[src/rtl/fp32_pkg.sv]
// fp32_pkg: shared FP32 field widths, special encodings and FSM state type.
// Latency: n/a (declarations only).
// Backpressure: n/a.
package fp32_pkg;

  localparam int WORD_W   = 32;
  localparam int EXP_W    = 8;
  localparam int MAN_W    = 23;
  localparam int SIG_W    = 24;   // mantissa with hidden bit
  localparam int ACC_W    = 48;   // full 24x24 product
  localparam int EXP_BIAS = 127;
  localparam int EXP_MAX  = 255;

  localparam logic [WORD_W-1:0] QNAN    = 32'h7FC0_0000;
  localparam logic [WORD_W-1:0] POS_INF = 32'h7F80_0000;

  typedef enum logic [1:0] {
    IDLE = 2'd0,
    MUL  = 2'd1,
    NORM = 2'd2,
    DONE = 2'd3
  } state_t;

endpackage

[src/rtl/fp32_seq_multiplier_if.sv]
// fp32_seq_multiplier_if: request/result bundle for the iterative FP32 multiplier.
// Latency: n/a (wires only).
// Backpressure: none; start is only honoured while the engine is idle.
//   master: drives start, multiplicand, multiplier; sees busy, valid, out_reg, flags
//   slave : the multiplier engine
interface fp32_seq_multiplier_if;
  import fp32_pkg::*;

  logic              start;
  logic [WORD_W-1:0] multiplicand;
  logic [WORD_W-1:0] multiplier;
  logic              busy;
  logic              valid;
  logic [WORD_W-1:0] out_reg;
  logic [1:0]        flags;    // {overflow, underflow}

  modport master (
    output start, multiplicand, multiplier,
    input  busy, valid, out_reg, flags
  );

  modport slave (
    input  start, multiplicand, multiplier,
    output busy, valid, out_reg, flags
  );

endinterface

[src/rtl/fp32_classify.sv]
// fp32_classify: flags an FP32 operand as zero, infinity or NaN (exp=0 counts as zero).
// Latency: combinational.
// Backpressure: none.
//   exp, man : exponent and mantissa fields of the operand
//   is_zero, is_inf, is_nan : classification outputs, mutually exclusive
module fp32_classify
  import fp32_pkg::*;
(
  input  logic [EXP_W-1:0] exp,
  input  logic [MAN_W-1:0] man,
  output logic             is_zero,
  output logic             is_inf,
  output logic             is_nan
);

  logic exp_all_ones;

  assign exp_all_ones = (exp == {EXP_W{1'b1}});
  // Denormals are flushed: any zero exponent is a zero regardless of mantissa.
  assign is_zero = (exp == '0);
  assign is_inf  = exp_all_ones && (man == '0);
  assign is_nan  = exp_all_ones && (man != '0);

endmodule

[src/rtl/fp32_seq_multiplier.sv]
// fp32_seq_multiplier: iterative FP32 multiplier, one shift-add mantissa step per clock.
// Latency: valid 26 edges after the accepted start (1 edge for special operands).
// Backpressure: none; start is ignored while busy or finishing, nothing is queued.
//   clk, rst : clock and asynchronous active-high reset
//   bus      : slave side of fp32_seq_multiplier_if (start/operands in, busy/valid/out_reg/flags out)
// Build option FP_MUL_RNE_EN: round-to-nearest-even in NORM; otherwise truncate.
module fp32_seq_multiplier
  import fp32_pkg::*;
#(
  parameter int WIDTH = 32,
  parameter int ITER  = 24
) (
  input  logic                  clk,
  input  logic                  rst,
  fp32_seq_multiplier_if.slave  bus
);

  localparam logic signed [9:0] BIAS_S = 10'(EXP_BIAS);
  localparam logic signed [9:0] MAX_S  = 10'(EXP_MAX);
  localparam logic [4:0]        LAST_I = 5'(ITER - 1);

  state_t state_q, state_d;

  logic [SIG_W-1:0] ma_q, mb_q;
  logic [EXP_W-1:0] ea_q, eb_q;
  logic             sign_q;
  logic [ACC_W-1:0] acc_q;
  logic [4:0]       iter_q;
  logic [WIDTH-1:0] res_q;        // result waiting for the DONE edge
  logic [1:0]       res_flags_q;
  logic [WIDTH-1:0] out_q;
  logic [1:0]       flags_q;
  logic             valid_q;
  logic             busy_q;

  // ---------------------------------------------------------------- classify
  logic a_zero, a_inf, a_nan, b_zero, b_inf, b_nan;
  logic special;
  logic sign_in;
  logic [WIDTH-1:0] special_res;

  fp32_classify u_cls_a (
    .exp     (bus.multiplicand[30:23]),
    .man     (bus.multiplicand[22:0]),
    .is_zero (a_zero),
    .is_inf  (a_inf),
    .is_nan  (a_nan)
  );

  fp32_classify u_cls_b (
    .exp     (bus.multiplier[30:23]),
    .man     (bus.multiplier[22:0]),
    .is_zero (b_zero),
    .is_inf  (b_inf),
    .is_nan  (b_nan)
  );

  assign sign_in = bus.multiplicand[31] ^ bus.multiplier[31];
  assign special = a_zero | a_inf | a_nan | b_zero | b_inf | b_nan;

  // Priority: NaN and inf*0 first, then infinity, then zero.
  always_comb begin
    special_res = {sign_in, {(WIDTH-1){1'b0}}};
    if (a_nan || b_nan || (a_inf && b_zero) || (a_zero && b_inf))
      special_res = QNAN;
    else if (a_inf || b_inf)
      special_res = {sign_in, POS_INF[30:0]};
  end

  // ---------------------------------------------------------------- normalise
  logic signed [9:0] exp_sum, exp_fin;
  logic [MAN_W-1:0]  man_fin;
  logic [WIDTH-1:0]  norm_res;
  logic [1:0]        norm_flags;
`ifdef FP_MUL_RNE_EN
  logic              guard, sticky, round_up;
  logic [SIG_W-1:0]  man_rnd;
`endif

  always_comb begin
    exp_sum = $signed({2'b00, ea_q}) + $signed({2'b00, eb_q}) - BIAS_S;
    exp_fin = exp_sum;
    man_fin = acc_q[45:23];
`ifdef FP_MUL_RNE_EN
    guard   = acc_q[22];
    sticky  = |acc_q[21:0];
`endif
    // Product of two [1,2) significands lies in [1,4): bit 47 marks the upper half.
    if (acc_q[47]) begin
      exp_fin = exp_sum + 10'sd1;
      man_fin = acc_q[46:24];
`ifdef FP_MUL_RNE_EN
      guard   = acc_q[23];
      sticky  = |acc_q[22:0];
`endif
    end
`ifdef FP_MUL_RNE_EN
    round_up = guard & (sticky | man_fin[0]);
    man_rnd  = {1'b0, man_fin} + {{(SIG_W-1){1'b0}}, round_up};
    man_fin  = man_rnd[MAN_W-1:0];
    // Carry out of the mantissa means 1.111.. rounded to 10.000..; the
    // mantissa field is already zero, only the exponent moves.
    if (man_rnd[SIG_W-1])
      exp_fin = exp_fin + 10'sd1;
`endif
    norm_flags = 2'b00;
    norm_res   = {sign_q, exp_fin[7:0], man_fin};
    if (exp_fin >= MAX_S) begin
      norm_res   = {sign_q, POS_INF[30:0]};
      norm_flags = 2'b10;
    end else if (exp_fin <= 10'sd0) begin
      norm_res   = {sign_q, {(WIDTH-1){1'b0}}};
      norm_flags = 2'b01;
    end
  end

  // ---------------------------------------------------------------- FSM
  always_ff @(posedge clk or posedge rst) begin
    if (rst) state_q <= IDLE;
    else     state_q <= state_d;
  end

  always_comb begin
    state_d = state_q;
    case (state_q)
      IDLE: if (bus.start) state_d = special ? DONE : MUL;
      MUL:  if (iter_q == LAST_I) state_d = NORM;
      NORM: state_d = DONE;
      DONE: state_d = IDLE;
      default: state_d = IDLE;
    endcase
  end

  // ---------------------------------------------------------------- datapath
  always_ff @(posedge clk or posedge rst) begin
    if (rst) begin
      ma_q        <= '0;
      mb_q        <= '0;
      ea_q        <= '0;
      eb_q        <= '0;
      sign_q      <= 1'b0;
      acc_q       <= '0;
      iter_q      <= '0;
      res_q       <= '0;
      res_flags_q <= '0;
      out_q       <= '0;
      flags_q     <= '0;
      valid_q     <= 1'b0;
      busy_q      <= 1'b0;
    end else begin
      valid_q <= 1'b0;
      case (state_q)
        IDLE: begin
          if (bus.start) begin
            busy_q      <= 1'b1;
            sign_q      <= sign_in;
            ma_q        <= {1'b1, bus.multiplicand[22:0]};
            mb_q        <= {1'b1, bus.multiplier[22:0]};
            ea_q        <= bus.multiplicand[30:23];
            eb_q        <= bus.multiplier[30:23];
            acc_q       <= '0;
            iter_q      <= '0;
            // Preloaded for the special path; overwritten by NORM otherwise.
            res_q       <= special_res;
            res_flags_q <= 2'b00;
          end
        end
        MUL: begin
          if (mb_q[iter_q])
            acc_q <= acc_q + ({{(ACC_W-SIG_W){1'b0}}, ma_q} << iter_q);
          iter_q <= iter_q + 5'd1;
        end
        NORM: begin
          res_q       <= norm_res;
          res_flags_q <= norm_flags;
        end
        DONE: begin
          out_q   <= res_q;
          flags_q <= res_flags_q;
          valid_q <= 1'b1;
          busy_q  <= 1'b0;
        end
        default: ;
      endcase
    end
  end

  assign bus.busy    = busy_q;
  assign bus.valid   = valid_q;
  assign bus.out_reg = out_q;
  assign bus.flags   = flags_q;

endmodule

[src/flat_wrapper.sv]
// flat-port wrapper written by rule: the top's interface ports become plain ports
module fp32_seq_multiplier_flat import fp32_pkg::*;
#(
  parameter int WIDTH = 32,
  parameter int ITER  = 24
)
  (clk, rst, bus_start, bus_multiplicand, bus_multiplier, bus_busy, bus_valid, bus_out_reg, bus_flags);
  fp32_seq_multiplier_if bus_i ();
  input  logic clk;
  input  logic rst;
  input wire logic [$bits(bus_i.start)-1:0] bus_start;
  input wire logic [$bits(bus_i.multiplicand)-1:0] bus_multiplicand;
  input wire logic [$bits(bus_i.multiplier)-1:0] bus_multiplier;
  output wire logic [$bits(bus_i.busy)-1:0] bus_busy;
  output wire logic [$bits(bus_i.valid)-1:0] bus_valid;
  output wire logic [$bits(bus_i.out_reg)-1:0] bus_out_reg;
  output wire logic [$bits(bus_i.flags)-1:0] bus_flags;
  assign bus_i.start = bus_start;
  assign bus_i.multiplicand = bus_multiplicand;
  assign bus_i.multiplier = bus_multiplier;
  assign bus_busy = bus_i.busy;
  assign bus_valid = bus_i.valid;
  assign bus_out_reg = bus_i.out_reg;
  assign bus_flags = bus_i.flags;
  fp32_seq_multiplier #(.WIDTH(WIDTH), .ITER(ITER)) u_core (.clk(clk), .rst(rst), .bus(bus_i));
endmodule
[config.mk]
export PLATFORM = ihp-sg13g2
export DESIGN_NAME = fp32_seq_multiplier_flat
export DESIGN_NICKNAME = d
export VERILOG_FILES = /design/src/rtl/fp32_pkg.sv /design/src/rtl/fp32_seq_multiplier_if.sv /design/src/rtl/fp32_classify.sv /design/src/rtl/fp32_seq_multiplier.sv /design/src/flat_wrapper.sv
export SDC_FILE = /design/constraint.sdc
export NUM_CORES = 1
export LEC_CHECK = 0
export ABC_AREA = 1
export BUFFER_PORTS_ARGS = -buffer_cell sg13g2_buf_4
export CORE_ASPECT_RATIO = 0.9
export CORE_MARGIN = 18
export CORE_UTILIZATION = 45
export DETAILED_ROUTE_END_ITERATION = 16
export GPL_ROUTABILITY_DRIVEN = 0
export PLACE_DENSITY = 0.69
export RECOVER_POWER = 25
export SETUP_SLACK_MARGIN = 0.4
export SYNTH_ARGS = -nofsm -noshare
export SYNTH_HDL_FRONTEND = slang
export SYNTH_SLANG_ARGS = --single-unit
[constraint.sdc]
create_clock -name clk -period 7.2 [get_ports clk]
set_input_delay 1.44 -clock clk [delete_from_list [all_inputs] [get_ports clk]]
set_output_delay 1.44 -clock clk [all_outputs]
set_load 0.005 [all_outputs]
Word-level counts from Yosys, hierarchy flattened
Index checks and enable logic that the tools add are counted.
{"block": "totals", "register_bits": 190, "output_inout_bits": 36, "elab_cells": 90}
{"block": "classes", "add_sub_neg": 5, "magnitude_cmp": 3, "n_eq_ne": 9, "shifts": 1, "mux": 26, "n_bitwise": 6, "reduce_logical": 26}
{"operator": "48-bit 2-to-1 mux", "count": 2}
{"operator": "48-bit one-hot mux with 2 select lines", "count": 1}
{"operator": "31-bit 2-to-1 mux", "count": 3}
{"operator": "32-bit 2-to-1 mux", "count": 2}
{"operator": "32-bit one-hot mux with 2 select lines", "count": 1}
{"operator": "48-bit adder", "count": 1}
{"operator": "24-bit by 5-bit left shift with 48-bit output", "count": 1}
{"operator": "23-bit zero test", "count": 2}
{"operator": "23-bit nonzero test", "count": 2}
{"operator": "23-bit 2-to-1 mux", "count": 1}
{"operator": "8-bit equality test (second input constant)", "count": 2}
{"operator": "8-bit zero test", "count": 2}
{"operator": "10-bit by 2-bit adder with 10-bit output (second input constant)", "count": 1}
{"operator": "10-bit by 9-bit >= comparator with 1-bit output (second input constant)", "count": 1}
{"operator": "10-bit by 1-bit less-or-equal comparator with 1-bit output (second input constant)", "count": 1}
{"operator": "10-bit 2-to-1 mux", "count": 1}
{"operator": "2-bit 2-to-1 mux", "count": 5}
{"operator": "5-bit one-hot mux with 2 select lines", "count": 1}
{"operator": "2-bit AND reduction", "count": 5}
{"operator": "10-bit by 8-bit subtractor with 10-bit output (second input constant)", "count": 1}
{"operator": "8-bit by 8-bit adder with 9-bit output", "count": 1}
{"operator": "2-bit one-hot mux with 4 select lines", "count": 1}
{"operator": "1-bit logical AND", "count": 6}
{"operator": "5-bit by 6-bit < comparator with 1-bit output (second input constant)", "count": 1}
{"operator": "17 further kinds", "count": 31}

Longest topological paths before layout
Gate-level depths: netlist of run 1.
{"block": "depth", "ltp_word": 10, "depth_mapped": 41}

By module
A second synthesis of run 1 with hierarchy kept.
{"block": "unflattened", "hier_cells": 1705, "hier_area_um2": 22645.1}
{"mod": "fp32_seq_multiplier", "instances": 1, "cells_each": 1641, "area_per_inst_um2": 22006.4, "seq_area_each_um2": 9258.9}
{"mod": "fp32_classify", "instances": 2, "cells_each": 32, "area_per_inst_um2": 319.3, "seq_area_each_um2": 0.0}

Worst setup path before layout of run 1
OpenSTA, ideal clock, no wires.
{"block": "synth_timing", "path_type": "reg2reg", "startpoint": "reg u_core.iter_q[0]", "endpoint": "reg u_core.acc_q[42]", "t_arrival_ns": 2.593, "required_ns": 7.070, "slack_ns": 4.477, "stages_incl_launch_ff": 36, "n_path_buf": 2, "cell_sequence": "dfrbpq_1 -> buf_16 -> buf_16 -> o21ai_1 -> nand2b_2 -> nand4_1 -> o21ai_1 -> nand3_1 -> nand2_2 -> nand3_1 -> nand2_2 -> nand2_2 -> nand3_1 -> nand3_1 -> nand2_2 -> nand2_2 -> nand2_2 -> nand2_2 -> nand2_2 -> nand2_2 -> nand2_2 -> nand2_2 -> nand2_2 -> nand2_2 -> nand2_2 -> nand2_2 -> nand2_2 -> nand2_2 -> nand2_2 -> nand3_1 -> nand2_2 -> nand2_2 -> nand2_2 -> xnor2_1 -> nand3_1 -> o21ai_1"}
{"block": "synth_via", "elab_chain_len": 4, "elab_cells_between_ends": 8, "classes_between": "add/sub (1); eq/ne (1); shift (1); mux (4); reduce/logical (1)"}
{"element": "from (decl)", "line_no": "fp32_seq_multiplier.sv:28", "text": "logic [4:0] iter_q;"}
{"element": "from (signal assigned)", "line_no": "fp32_seq_multiplier.sv:171", "text": "iter_q <= iter_q + 5'd1;"}
{"element": "24-bit by 5-bit left shift with 48-bit output or 1-bit binary-select mux with 5-bit select (tied branches)", "line_no": "fp32_seq_multiplier.sv:170, fp32_seq_multiplier.sv:169"}
{"element": "48-bit adder or 1-bit 2-to-1 mux (tied branches)", "line_no": "fp32_seq_multiplier.sv:170, fp32_seq_multiplier.sv:169"}
{"element": "48-bit 2-to-1 mux or 2-bit by 1-bit != test with 1-bit output (tied branches)"}
{"element": "48-bit one-hot mux with 2 select lines or 3-bit AND reduction (tied branches)"}
{"element": "to (signal assigned)", "line_no": "fp32_seq_multiplier.sv:170", "text": "acc_q <= acc_q + ({{(ACC_W-SIG_W){1'b0}}, ma_q} << iter_q);"}
{"element": "to (decl)", "line_no": "fp32_seq_multiplier.sv:27", "text": "logic [ACC_W-1:0] acc_q;"}
Several ways; a longest one is shown, not always the timed one. The select of a mux whose other input is x is not followed.
A chain may end at the register's enable or synchronous reset.

Worst setup path after layout of run 1
{"block": "layout_timing", "startpoint": "reg u_core.iter_q[2]", "endpoint": "reg u_core.acc_q[46]"}
Same word-level chain as after synthesis.

==> impl_metrics.tcl, run 1 <==
set metrics [dict create \
    whs_path_depth 2 \
    synth-warning-count 1 \
    synth_top_area_share_pct 41.78 \
    grt_pass1_wl_um 69000 \
    cpMaxStageDelayCell "nand4_1" \
    rr_startpoint "u_core.iter_q[2]$_DFFE_PP0P_" \
    hold_slack_ps 289.1 \
    p_leak_uw 1.586 \
    fp.dieH_um 246.5 \
    critPathTopFamily "simple AND/OR/NAND/NOR gates" \
    htreeDepth 5 \
    worstHoldPathType "reg2reg" \
    final_util_pct 52.45 \
    ir_drop_uv 3182 \
    crit_fanout 8 \
    synth_common_cells "nand2_1, o21ai_1, inv_1, dfrbpq_1, nor2_1" \
    cts_setup_buffers 0 \
    yosysMostFrequentCell "nand2_1" \
    setup_tns_ps 0 \
    crit_type "reg2reg" \
    outcome "complete, but fails checks" \
    postCtsHoldBufs 0 \
    drc 0 \
    placed_cell_area_um2 23920 \
    r2r_cells 39 \
    syn_nets 1734 \
    numCtsBuffers 49 \
    fanout_violations 1 \
    setup_viol 0 \
    avgSynthCellArea_um2 13.29 \
    coreArea_um2 48500 \
    regToRegSetupSlack_ps 3850 \
    ant_nets 0 \
    ys_seq_area_share_pct 41.78 \
    cts_resized 0 \
    wl_per_cell_um 22.96 \
    initialDrtViolationCount 568 \
    routed_wl_um 43010 \
    tightest_slew_ps 310.2 \
    antenna_found_initial 0 \
    cts.sinks 189 \
    clk_pin_slew_worst_paths_ps 30 \
    violations "fanout limit" \
    totalPowerFinal_uw 5506 \
    syn_to_final_growth_pct 14.78 \
    root_buffer "buf_8" \
    drive_above_1_share_pct 10.95 \
    rows 55 \
    yosys.cell_types.count 32 \
    initial_core_util_pct 45.69 \
    io-pin-count 103 \
    cap_violations 0 \
    synth_top_cell_by_area "dfrbpq_1" \
    vias 11090 \
    stdcell_area_um2 25440 \
    grt_pass1_vias 11220 \
    dr.pass1.iters 4 \
    syn_area_um2 22160 \
    grt-ovfl-total 0 \
    clock_latency_ps 380 \
    synth_flop_cell "dfrbpq_1" \
    cp_data_arrival_time_ps 3590 \
    netlist_instances 1667 \
    timing.slew.headroom_pct 87.63 \
    slew_violations 0 \
    hpwl_um 34890 \
    whs_endpoint "u_core.res_q[9]$_DFFE_PP0P_" \
    die_w_um 269.9 \
    io_buffer_count 102 \
    cp-end-kind "flop" \
    die-area_um2 66540 \
    hold_viol_final 0 \
    timing.fmax_mhz 298.9 \
    viasPerCell 5.923 \
    grt_max_degree 17 \
    n_tap_cell 0 \
    finalCritPeriodShare_pct 46.47 \
    largest_reg_flops 48 \
    hold_path_startpoint "u_core.res_q[9]$_DFFE_PP0P_" \
    cts_tree "done" \
    synth_area_leaders "dfrbpq_1, nand2_1, o21ai_1" \
    skew_ps 16.37 \
    grtUsageTotal_pct 8.489 \
    layout.nets 1939 \
    n_antenna_cell 0 \
    rsz0062_at_grt "false" \
    post-route-min-period_ps 3346 \
    cpMostUsedCell "nand2_2" \
    required_ps 7450 \
    cts_buffer_depth 3 \
    critPathMaxStageDelay_ps 240 \
    r2r-end "u_core.acc_q[46]$_DFFE_PP0P_" \
    p_per_area_nw_per_um2 216.5 \
    cp_num_buf_inv 3 \
    crit_path_start_kind "flop" \
    ys_ff_latch 189 \
]
## power breakdown
group          total (uW)  internal, uW  switching (uW)
Sequential           2100          1960             140
Clock                1000           661             338
Combinational        2410           915            1490
## worst max-delay path by stage
| stage | from | slack (ps) | end | cells past startpoint |
|---|---|---|---|---|
| floorplan | rst | 2350 | u_core.acc_q[0]$_DFFE_PP0P_ | 1 |
| global placement | bus_start | 3940 | u_core.mb_q[2]$_DFFE_PP0P_ | 11 |
| detailed placement | bus_start | 3880 | u_core.mb_q[2]$_DFFE_PP0P_ | 11 |
| CTS | u_core.iter_q[2]$_DFFE_PP0P_ | 3870 | u_core.acc_q[47]$_DFFE_PP0P_ | 40 |
| global route | u_core.iter_q[2]$_DFFE_PP0P_ | 3440 | u_core.acc_q[46]$_DFFE_PP0P_ | 40 |
| finish | u_core.iter_q[2]$_DFFE_PP0P_ | 3850 | u_core.acc_q[46]$_DFFE_PP0P_ | 39 |
## through the flow
step	std cells	worst slack [ps]
2_1_floorplan	1667	2345
3_3_place_gp	1821	3938
3_5_place_dp	1821	3881
4_1_cts	1873	3865
5_1_grt	1873	3439
6_report	1873	3854
## layer usage
layer   routed length, um  up-vias  part of all wire [%]  global-route usage (%)
Metal5                  0        -                     0                       0
Metal4                928        0                   2.2                 0.03214
Metal3              20430      156                    47                   14.95
Metal2              21650     4941                    50                   19.35
Metal1                  -     5997                     -                       -
## tightest hold or removal path, stage by stage, from the launching register on
cell and delay (ps):
dfrbpq_1 180, nand2_1 40, o21ai_1 40
## layout by cell type (no fill, tap or decap)
master	netlist	layout
nand4_1	10	10
nand2b_1	45	45
xnor2_1	22	22
xor2_1	13	13
a221oi_1	9	9
nor2_2	1	1
a21o_1	25	25
a22oi_1	9	9
nand3_1	80	80
a21oi_1	91	91
nor3_1	15	15
buf_16	2	16
buf_4	2	99
nor4_1	21	21
or2_1	3	3
o21ai_1	238	238
and3_1	2	2
nor3_2	2	2
buf_1	66	126
inv_4	1	1
mux2_1	63	63
nor2_1	125	125
dfrbpq_1	189	189
inv_2	3	3
nand3b_1	5	5
buf_8	0	33
nor2b_1	16	16
nand2_2	49	49
inv_1	206	209
nand2b_2	1	1
dlygate4sd2_1	0	2
and2_1	18	18
nand2_1	332	332
## area by class of cell
class / instances / area, um^2
flip-flops and latches: 189 / 9259
multi-input cells: 1195 / 11120
fillers: 2794 / 23060
clock inverters: 3 / 16.33
inverters: 210 / 1154
repair buffers: 227 / 2380
clock buffers: 49 / 1504
## cell families (layout without fill, tap and decap cells)
family | count (synthesis) | in the layout | synth area share [%]
AO/OA/AOI/OAI | 372 | 372 | 15.93
XOR/XNOR | 35 | 35 | 2.292
buffers and inverters | 283 | 489 | 8.032
flip-flops | 189 | 189 | 41.78
multiplexers | 63 | 63 | 5.158
AND/OR/NAND/NOR | 725 | 725 | 26.81
Note: power is estimated with default switching activity, not from simulation.
==> run 2: changes to the inputs <==
ABC_AREA = 0   (was 1)
PLACE_DENSITY = 0.7   (was 0.69)
clock period = 2.8 ns   (was 7.2 ns; I/O delays follow)
==> run 2 against run 1 <==
The flow finishes with violations (fanout limit, setup timing). Via count increased by 26%. Register-to-register slack got worse by 4600 ps. Synthesized cell count decreased by 0.18%. Sequential cell count unchanged. Utilization increased by 4.9 points. Area after synthesis increased by 16%. Sequential share of layout area decreased by 7.6 points. First-iteration DRC count increased by 48%. Clock skew decreased by 5.8 ps. Critical path depth unchanged. Critical endpoint is now u_core.acc_q[10]$_DFFE_PP0P_. Count of clock-buffer cells in the layout unchanged.
==> impl_metrics.tcl, run 2 <==
set metrics [dict create \
    outcome "complete, but fails checks" \
    violations "fanout limit, setup timing" \
    critPathMaxStageDelay_ps 230 \
    ant_nets 0 \
    clk_pin_slew_worst_paths_ps 40 \
    fp.dieH_um 263.0 \
    drc 0 \
    vias 13980 \
    cp_data_arrival_time_ps 3810 \
    die-area_um2 75770 \
    dr_wl_metal4_um 3157 \
    n_tap_cell 0 \
    fanout_violations 1 \
    r2r-end "u_core.acc_q[10]$_DFFE_PP0P_" \
    required_ps 3050 \
    final_util_pct 57.34 \
    regToRegSetupSlack_ps -760 \
    cts_tree "done" \
    synth-warning-count 1 \
    finalCritPeriodShare_pct 127.2 \
    initial_core_util_pct 45.91 \
    grt_pass1_wl_um 89630 \
    syn_to_final_growth_pct 24.90 \
    yosysMostFrequentCell "nand2_1" \
    grt_max_degree 17 \
    grtUsageTotal_pct 9.743 \
    wl_metal2_um 28860 \
    htreeDepth 5 \
    critPathTopFamily "buffers and inverters" \
    mostFrequentLayoutCells "buf_1, dfrbpq_1, o21ai_1, nand2_1, mux2_1" \
    crit_type "reg2reg" \
    grt_pass1_vias 13680 \
    initialDrtViolationCount 838 \
    io-pin-count 103 \
    syn_area_um2 25750 \
    cpMaxStageDelayCell "mux4_1" \
    crit_fanout 6 \
    coreArea_um2 56090 \
    layout.nets 2271 \
    n_antenna_cell 0 \
    cpMostUsedCell "buf_1" \
    io_buffer_count 102 \
    final_common_cell "buf_1" \
    antenna_found_initial 0 \
    rsz0062_at_grt "true" \
    timing.slew.headroom_pct 80.34 \
    viasPerCell 6.340 \
    grt-ovfl-total 0 \
    setup_viol 32 \
    netlist_instances 1664 \
    cts.sinks 189 \
    slew_violations 0 \
    avgSynthCellArea_um2 15.48 \
    synth_top_area_share_pct 35.95 \
    rows 59 \
    cp_num_buf_inv 30 \
    cp.depth 39 \
    crit_path_start_kind "flop" \
    cp-end-kind "flop" \
    hpwl_um 44810 \
    wl_per_cell_um 26.52 \
    whs_path_depth 2 \
    numCtsBuffers 49 \
    hold_slack_ps 280.6 \
    synth_area_leaders "dfrbpq_1, mux2_1, mux4_1" \
    tightest_slew_ps 493.0 \
    ys_ff_latch 189 \
    rr_startpoint "u_core.iter_q[1]$_DFFE_PP0P_" \
    skew_ps 10.60 \
    wl_metal3_um 26350 \
    synth_flop_cell "dfrbpq_1" \
    cts_buffer_depth 3 \
    largest_reg_flops 48 \
    drive_above_1_share_pct 16.78 \
    fillerInstances 2956 \
    hold_viol_final 0 \
    r2r_cells 39 \
    cap_violations 0 \
    timing.final.ws_setup_ps -762.9 \
    setup.worst_path.start "u_core.iter_q[1]$_DFFE_PP0P_" \
    worstHoldPathType "reg2reg" \
    die_w_um 288.2 \
    post-route-min-period_ps 3563 \
    timing.fmax_mhz 280.7 \
    synth_top_cell_by_area "dfrbpq_1" \
    ys_seq_area_share_pct 35.95 \
    clock_latency_ps 380 \
    endpoint "u_core.acc_q[10]$_DFFE_PP0P_" \
    dr.pass1.iters 4 \
    routed_wl_um 58480 \
    root_buffer "buf_8" \
    syn_nets 1731 \
    yosys.cell_types.count 39 \
    synth_common_cells "nand2_1, dfrbpq_1, o21ai_1, mux2_1, buf_1" \
]
## run 2: changes by cell type in the layout (fill, tap and decap cells not counted), sizes merged, moves of 25 or more
cell   previous run  this run
mux2             63       159
xnor2            22        47
o21ai           238       182
inv             213        74
nand3            80        36
buf             274       743
a22oi             9        47
nand2           381       191
mux4              0        46
## run 2: cell type report
class / count / area (um^2) / share of cell area [%]
multi-input cells: 1198 / 14460 / 44.96
flip-flops and latches: 189 / 9270 / 28.82
repair buffers: 695 / 6517 / 20.26
clock buffers: 49 / 1504 / 4.676
inverters: 71 / 395.5 / 1.230
clock inverters: 3 / 16.33 / 0.05077
## run 2: how the worst min path moves through the flow
stage                                      start                           end  slack, ps
global route        u_core.acc_q[30]$_DFFE_PP0P_  u_core.acc_q[30]$_DFFE_PP0P_        300
detailed placement   u_core.res_q[9]$_DFFE_PP0P_   u_core.res_q[9]$_DFFE_PP0P_        280
CTS                  u_core.res_q[9]$_DFFE_PP0P_   u_core.res_q[9]$_DFFE_PP0P_        280
global placement     u_core.res_q[8]$_DFFE_PP0P_   u_core.res_q[8]$_DFFE_PP0P_        270
floorplan            u_core.res_q[2]$_DFFE_PP0P_   u_core.res_q[2]$_DFFE_PP0P_        260
finish               u_core.res_q[9]$_DFFE_PP0P_   u_core.res_q[9]$_DFFE_PP0P_        280
## run 2: worst reg2reg max path: cells and delay by family, from the launching register on
family / cells / stage delay (ps)
buffers and inverters: 30 / 2130
XOR/XNOR: 1 / 100
AND/OR/NAND/NOR: 2 / 230
AO/OA/AOI/OAI: 4 / 370
multiplexers: 2 / 390
flip-flops: 1 / 210
## run 2: logic make-up after synthesis
logic type / Yosys count / synth area share (%)
simple gates: 563 / 18.91
compound gates: 363 / 14.05
xor+xnor: 67 / 3.777
flops: 189 / 35.95
buf+inv: 277 / 9.279
mux: 205 / 18.03
## run 2: through the flow
step | setup WS (ps) | TNS, ps | cell area, um^2 | instances
6_report | -762.9 | -10410 | 32170 | 2205
5_1_grt | -999.2 | -17650 | 32170 | 2205
4_1_cts | -609.2 | -7122 | 31450 | 2148
3_5_place_dp | -713.8 | -7209 | 28940 | 2005
3_3_place_gp | -573.2 | -4880 | 28940 | 2005
2_1_floorplan | -496.1 | -2859 | 25870 | 1664
## run 2: repair_timing
| item | CTS | global route |
|---|---|---|
| hold buffers | 0 | 0 |
| endpoints found under the setup margin | 75 | 78 |
| pin swaps | 46 | 94 |
| gates resized for setup | 63 | 72 |
| setup buffers | 91 | 57 |
## run 2: routing by layer
metal   up-vias  track usage, %  part of all wire, %
Metal4       11          0.3371                  5.4
Metal1     7052               -                    -
Metal2     6385           23.31                   49
Metal5        -               0                 0.19
Metal3      532           16.13                   45
Power of run 2 is left out: the tool's default activity adds up to more than one toggle a clock period on the data nets, which glitch-free logic cannot reach.
==> run 3: changes to the inputs <==
SKIP_LAST_GASP = 1   (was default)
==> run 3 against run 2 <==
Critical path depth is the same. Die area unchanged. Setup slack improved by 4.5 ps. Via count is 0.36% lower. First-iteration DRC count is 1.6% lower. Register-to-register slack hardly changed. The flow still finishes with violations (fanout limit, setup timing). Maximum frequency is 0.13% higher. Non-clock buffer count shrank 7. Sequential cell count did not move. Sequential share of layout area rose by 0.070 points. Global-route usage barely moved. Utilization shrank 0.14 points.
==> impl_metrics.tcl, run 3 (synthesized netlist as in run 2, its figures left out) <==
set metrics [dict create \
    outcome "complete, but fails checks" \
    violations "fanout limit, setup timing" \
    timing.slew.headroom_pct 80.53 \
    timing.fmax_mhz 281.0 \
    worstHoldPathType "reg2reg" \
    cts.sinks 189 \
    layout.nets 2264 \
    mostFrequentLayoutCells "buf_1, dfrbpq_1, o21ai_1, nand2_1, mux2_1" \
    initialDrtViolationCount 825 \
    post-route-min-period_ps 3558 \
    viasPerCell 6.337 \
    dr.pass1.iters 4 \
    routed_wl_um 58200 \
    skew_ps 9.752 \
    timing.final.ws_setup_ps -758.5 \
    cp_num_buf_inv 30 \
    grtUsageTotal_pct 9.734 \
    largest_reg_flops 48 \
    tightest_slew_ps 488.2 \
    antenna_found_initial 0 \
    numCtsBuffers 49 \
    clock_latency_ps 380 \
    grt_pass1_vias 13680 \
    rsz0062_at_grt "true" \
    use_metal2_pct 23.28 \
    cts_tree "done" \
    setup_viol 30 \
    cap_violations 0 \
    fp.dieH_um 263.0 \
    hpwl_um 44810 \
    required_ps 3060 \
    fillerInstances 2967 \
    wl_metal2_um 28740 \
    io-pin-count 103 \
    ant_nets 0 \
    cpMaxStageDelayCell "dfrbpq_2" \
    coreArea_um2 56090 \
    finalCritPeriodShare_pct 127.1 \
    htreeDepth 5 \
    crit_fanout 6 \
    n_antenna_cell 0 \
    grt_pass1_wl_um 89590 \
    hold_viol_final 0 \
    critPathMaxStageDelay_ps 210 \
    die_w_um 288.2 \
    metal4_usage_pct 0.3371 \
    cp-end-kind "flop" \
    wl_per_cell_um 26.48 \
    crit_path_start_kind "flop" \
    fanout_violations 1 \
    initial_core_util_pct 45.91 \
    critPathTopFamily "buffers and inverters" \
    cts_buffer_depth 3 \
    dr_wl_metal4_um 3031 \
    cp_data_arrival_time_ps 3820 \
    wl_metal3_um 26370 \
    drive_above_1_share_pct 16.47 \
    n_tap_cell 0 \
    final_common_cell "buf_1" \
    rows 59 \
    use_metal3_pct 16.13 \
    slew_violations 0 \
    io_buffer_count 102 \
    drc 0 \
    grt_max_degree 17 \
    grt-ovfl-total 0 \
    postCtsHoldBufs 0 \
    cpMostUsedCell "buf_1" \
    vias 13930 \
    setup_tns_ps -10130 \
    gr-max-usage-layer "Metal2" \
    clk_pin_slew_worst_paths_ps 30 \
    root_buffer "buf_8" \
    die-area_um2 75770 \
    crit_type "reg2reg" \
    syn_to_final_growth_pct 24.60 \
]
-- run 3: cell count changes in the layout (fill, tap and decap cells not counted) --
cell     before  now
buf_2        76   71
a21oi_1      56   57
nor2_2       22   20
nor2_1       86   88
a21oi_2      27   26
nor2b_2       9    8
buf_4       111  113
buf_8        58   57
nor2b_1      21   22
buf_1       479  476
-- run 3: path summary, 6_finish.rpt --
kind,from,end,slack (ps),depth (start not counted)
setup / recovery,u_core.iter_q[1]$_DFFE_PP0P_,u_core.acc_q[9]$_DFFE_PP0P_,-760,39
hold / removal,u_core.res_q[9]$_DFFE_PP0P_,u_core.res_q[9]$_DFFE_PP0P_,280,2
setup reg to reg,u_core.iter_q[1]$_DFFE_PP0P_,u_core.acc_q[9]$_DFFE_PP0P_,-760,39
hold reg to reg,u_core.res_q[9]$_DFFE_PP0P_,u_core.res_q[9]$_DFFE_PP0P_,280,2
max in group asynchronous,rst,u_core.mb_q[18]$_DFFE_PP0P_,1190,6
min in group asynchronous,rst,u_core.bus.out_reg[29]$_DFFE_PP0P_,700,2
-- run 3: metal layers --
metal,part of all wire (%),vias to the layer above
Metal1,-,7043
Metal2,49,6392
Metal3,45,484
Metal4,5.2,10
Metal5,0.11,-
-- run 3: tightest hold or removal path, stage by stage, from the launching register on --
cell and delay, ps:
dfrbpq_1 170, nand2_1 40, o21ai_1 40
-- run 3: metrics by stage --
| stage | instance area, um^2 | instances | setup slack (ps) | hold slack (ps) | utilization, % |
|---|---|---|---|---|---|
| after floorplan | 25870 | 1664 | -496.1 | 262.1 | - |
| after global placement | 28940 | 2005 | -573.2 | 274.4 | 51.58 |
| after detailed placement | 28940 | 2005 | -713.8 | 275.7 | 51.58 |
| after CTS | 31440 | 2148 | -609.2 | 283.4 | 56.04 |
| after global routing | 32090 | 2198 | -1017 | 295.4 | 57.20 |
| final | 32090 | 2198 | -758.5 | 280.6 | 57.20 |
-- run 3: layout make-up --
type	instances	area, um^2	share of cell area, %
flip-flops and latches	189	9270	28.89
clock inverters	3	16.33	0.05089
multi-input cells	1198	14450	45.02
repair buffers	688	6456	20.12
clock buffers	49	1504	4.688
inverters	71	395.5	1.233
-- run 3: timing repair --
item | in CTS | in global routing
resized for setup | 59 | 66
setup buffers | 91 | 50
cloned | 0 | 0
pin swaps | 45 | 97
endpoints found under the setup margin | 75 | 78
Power of run 3 is left out for the same reason.
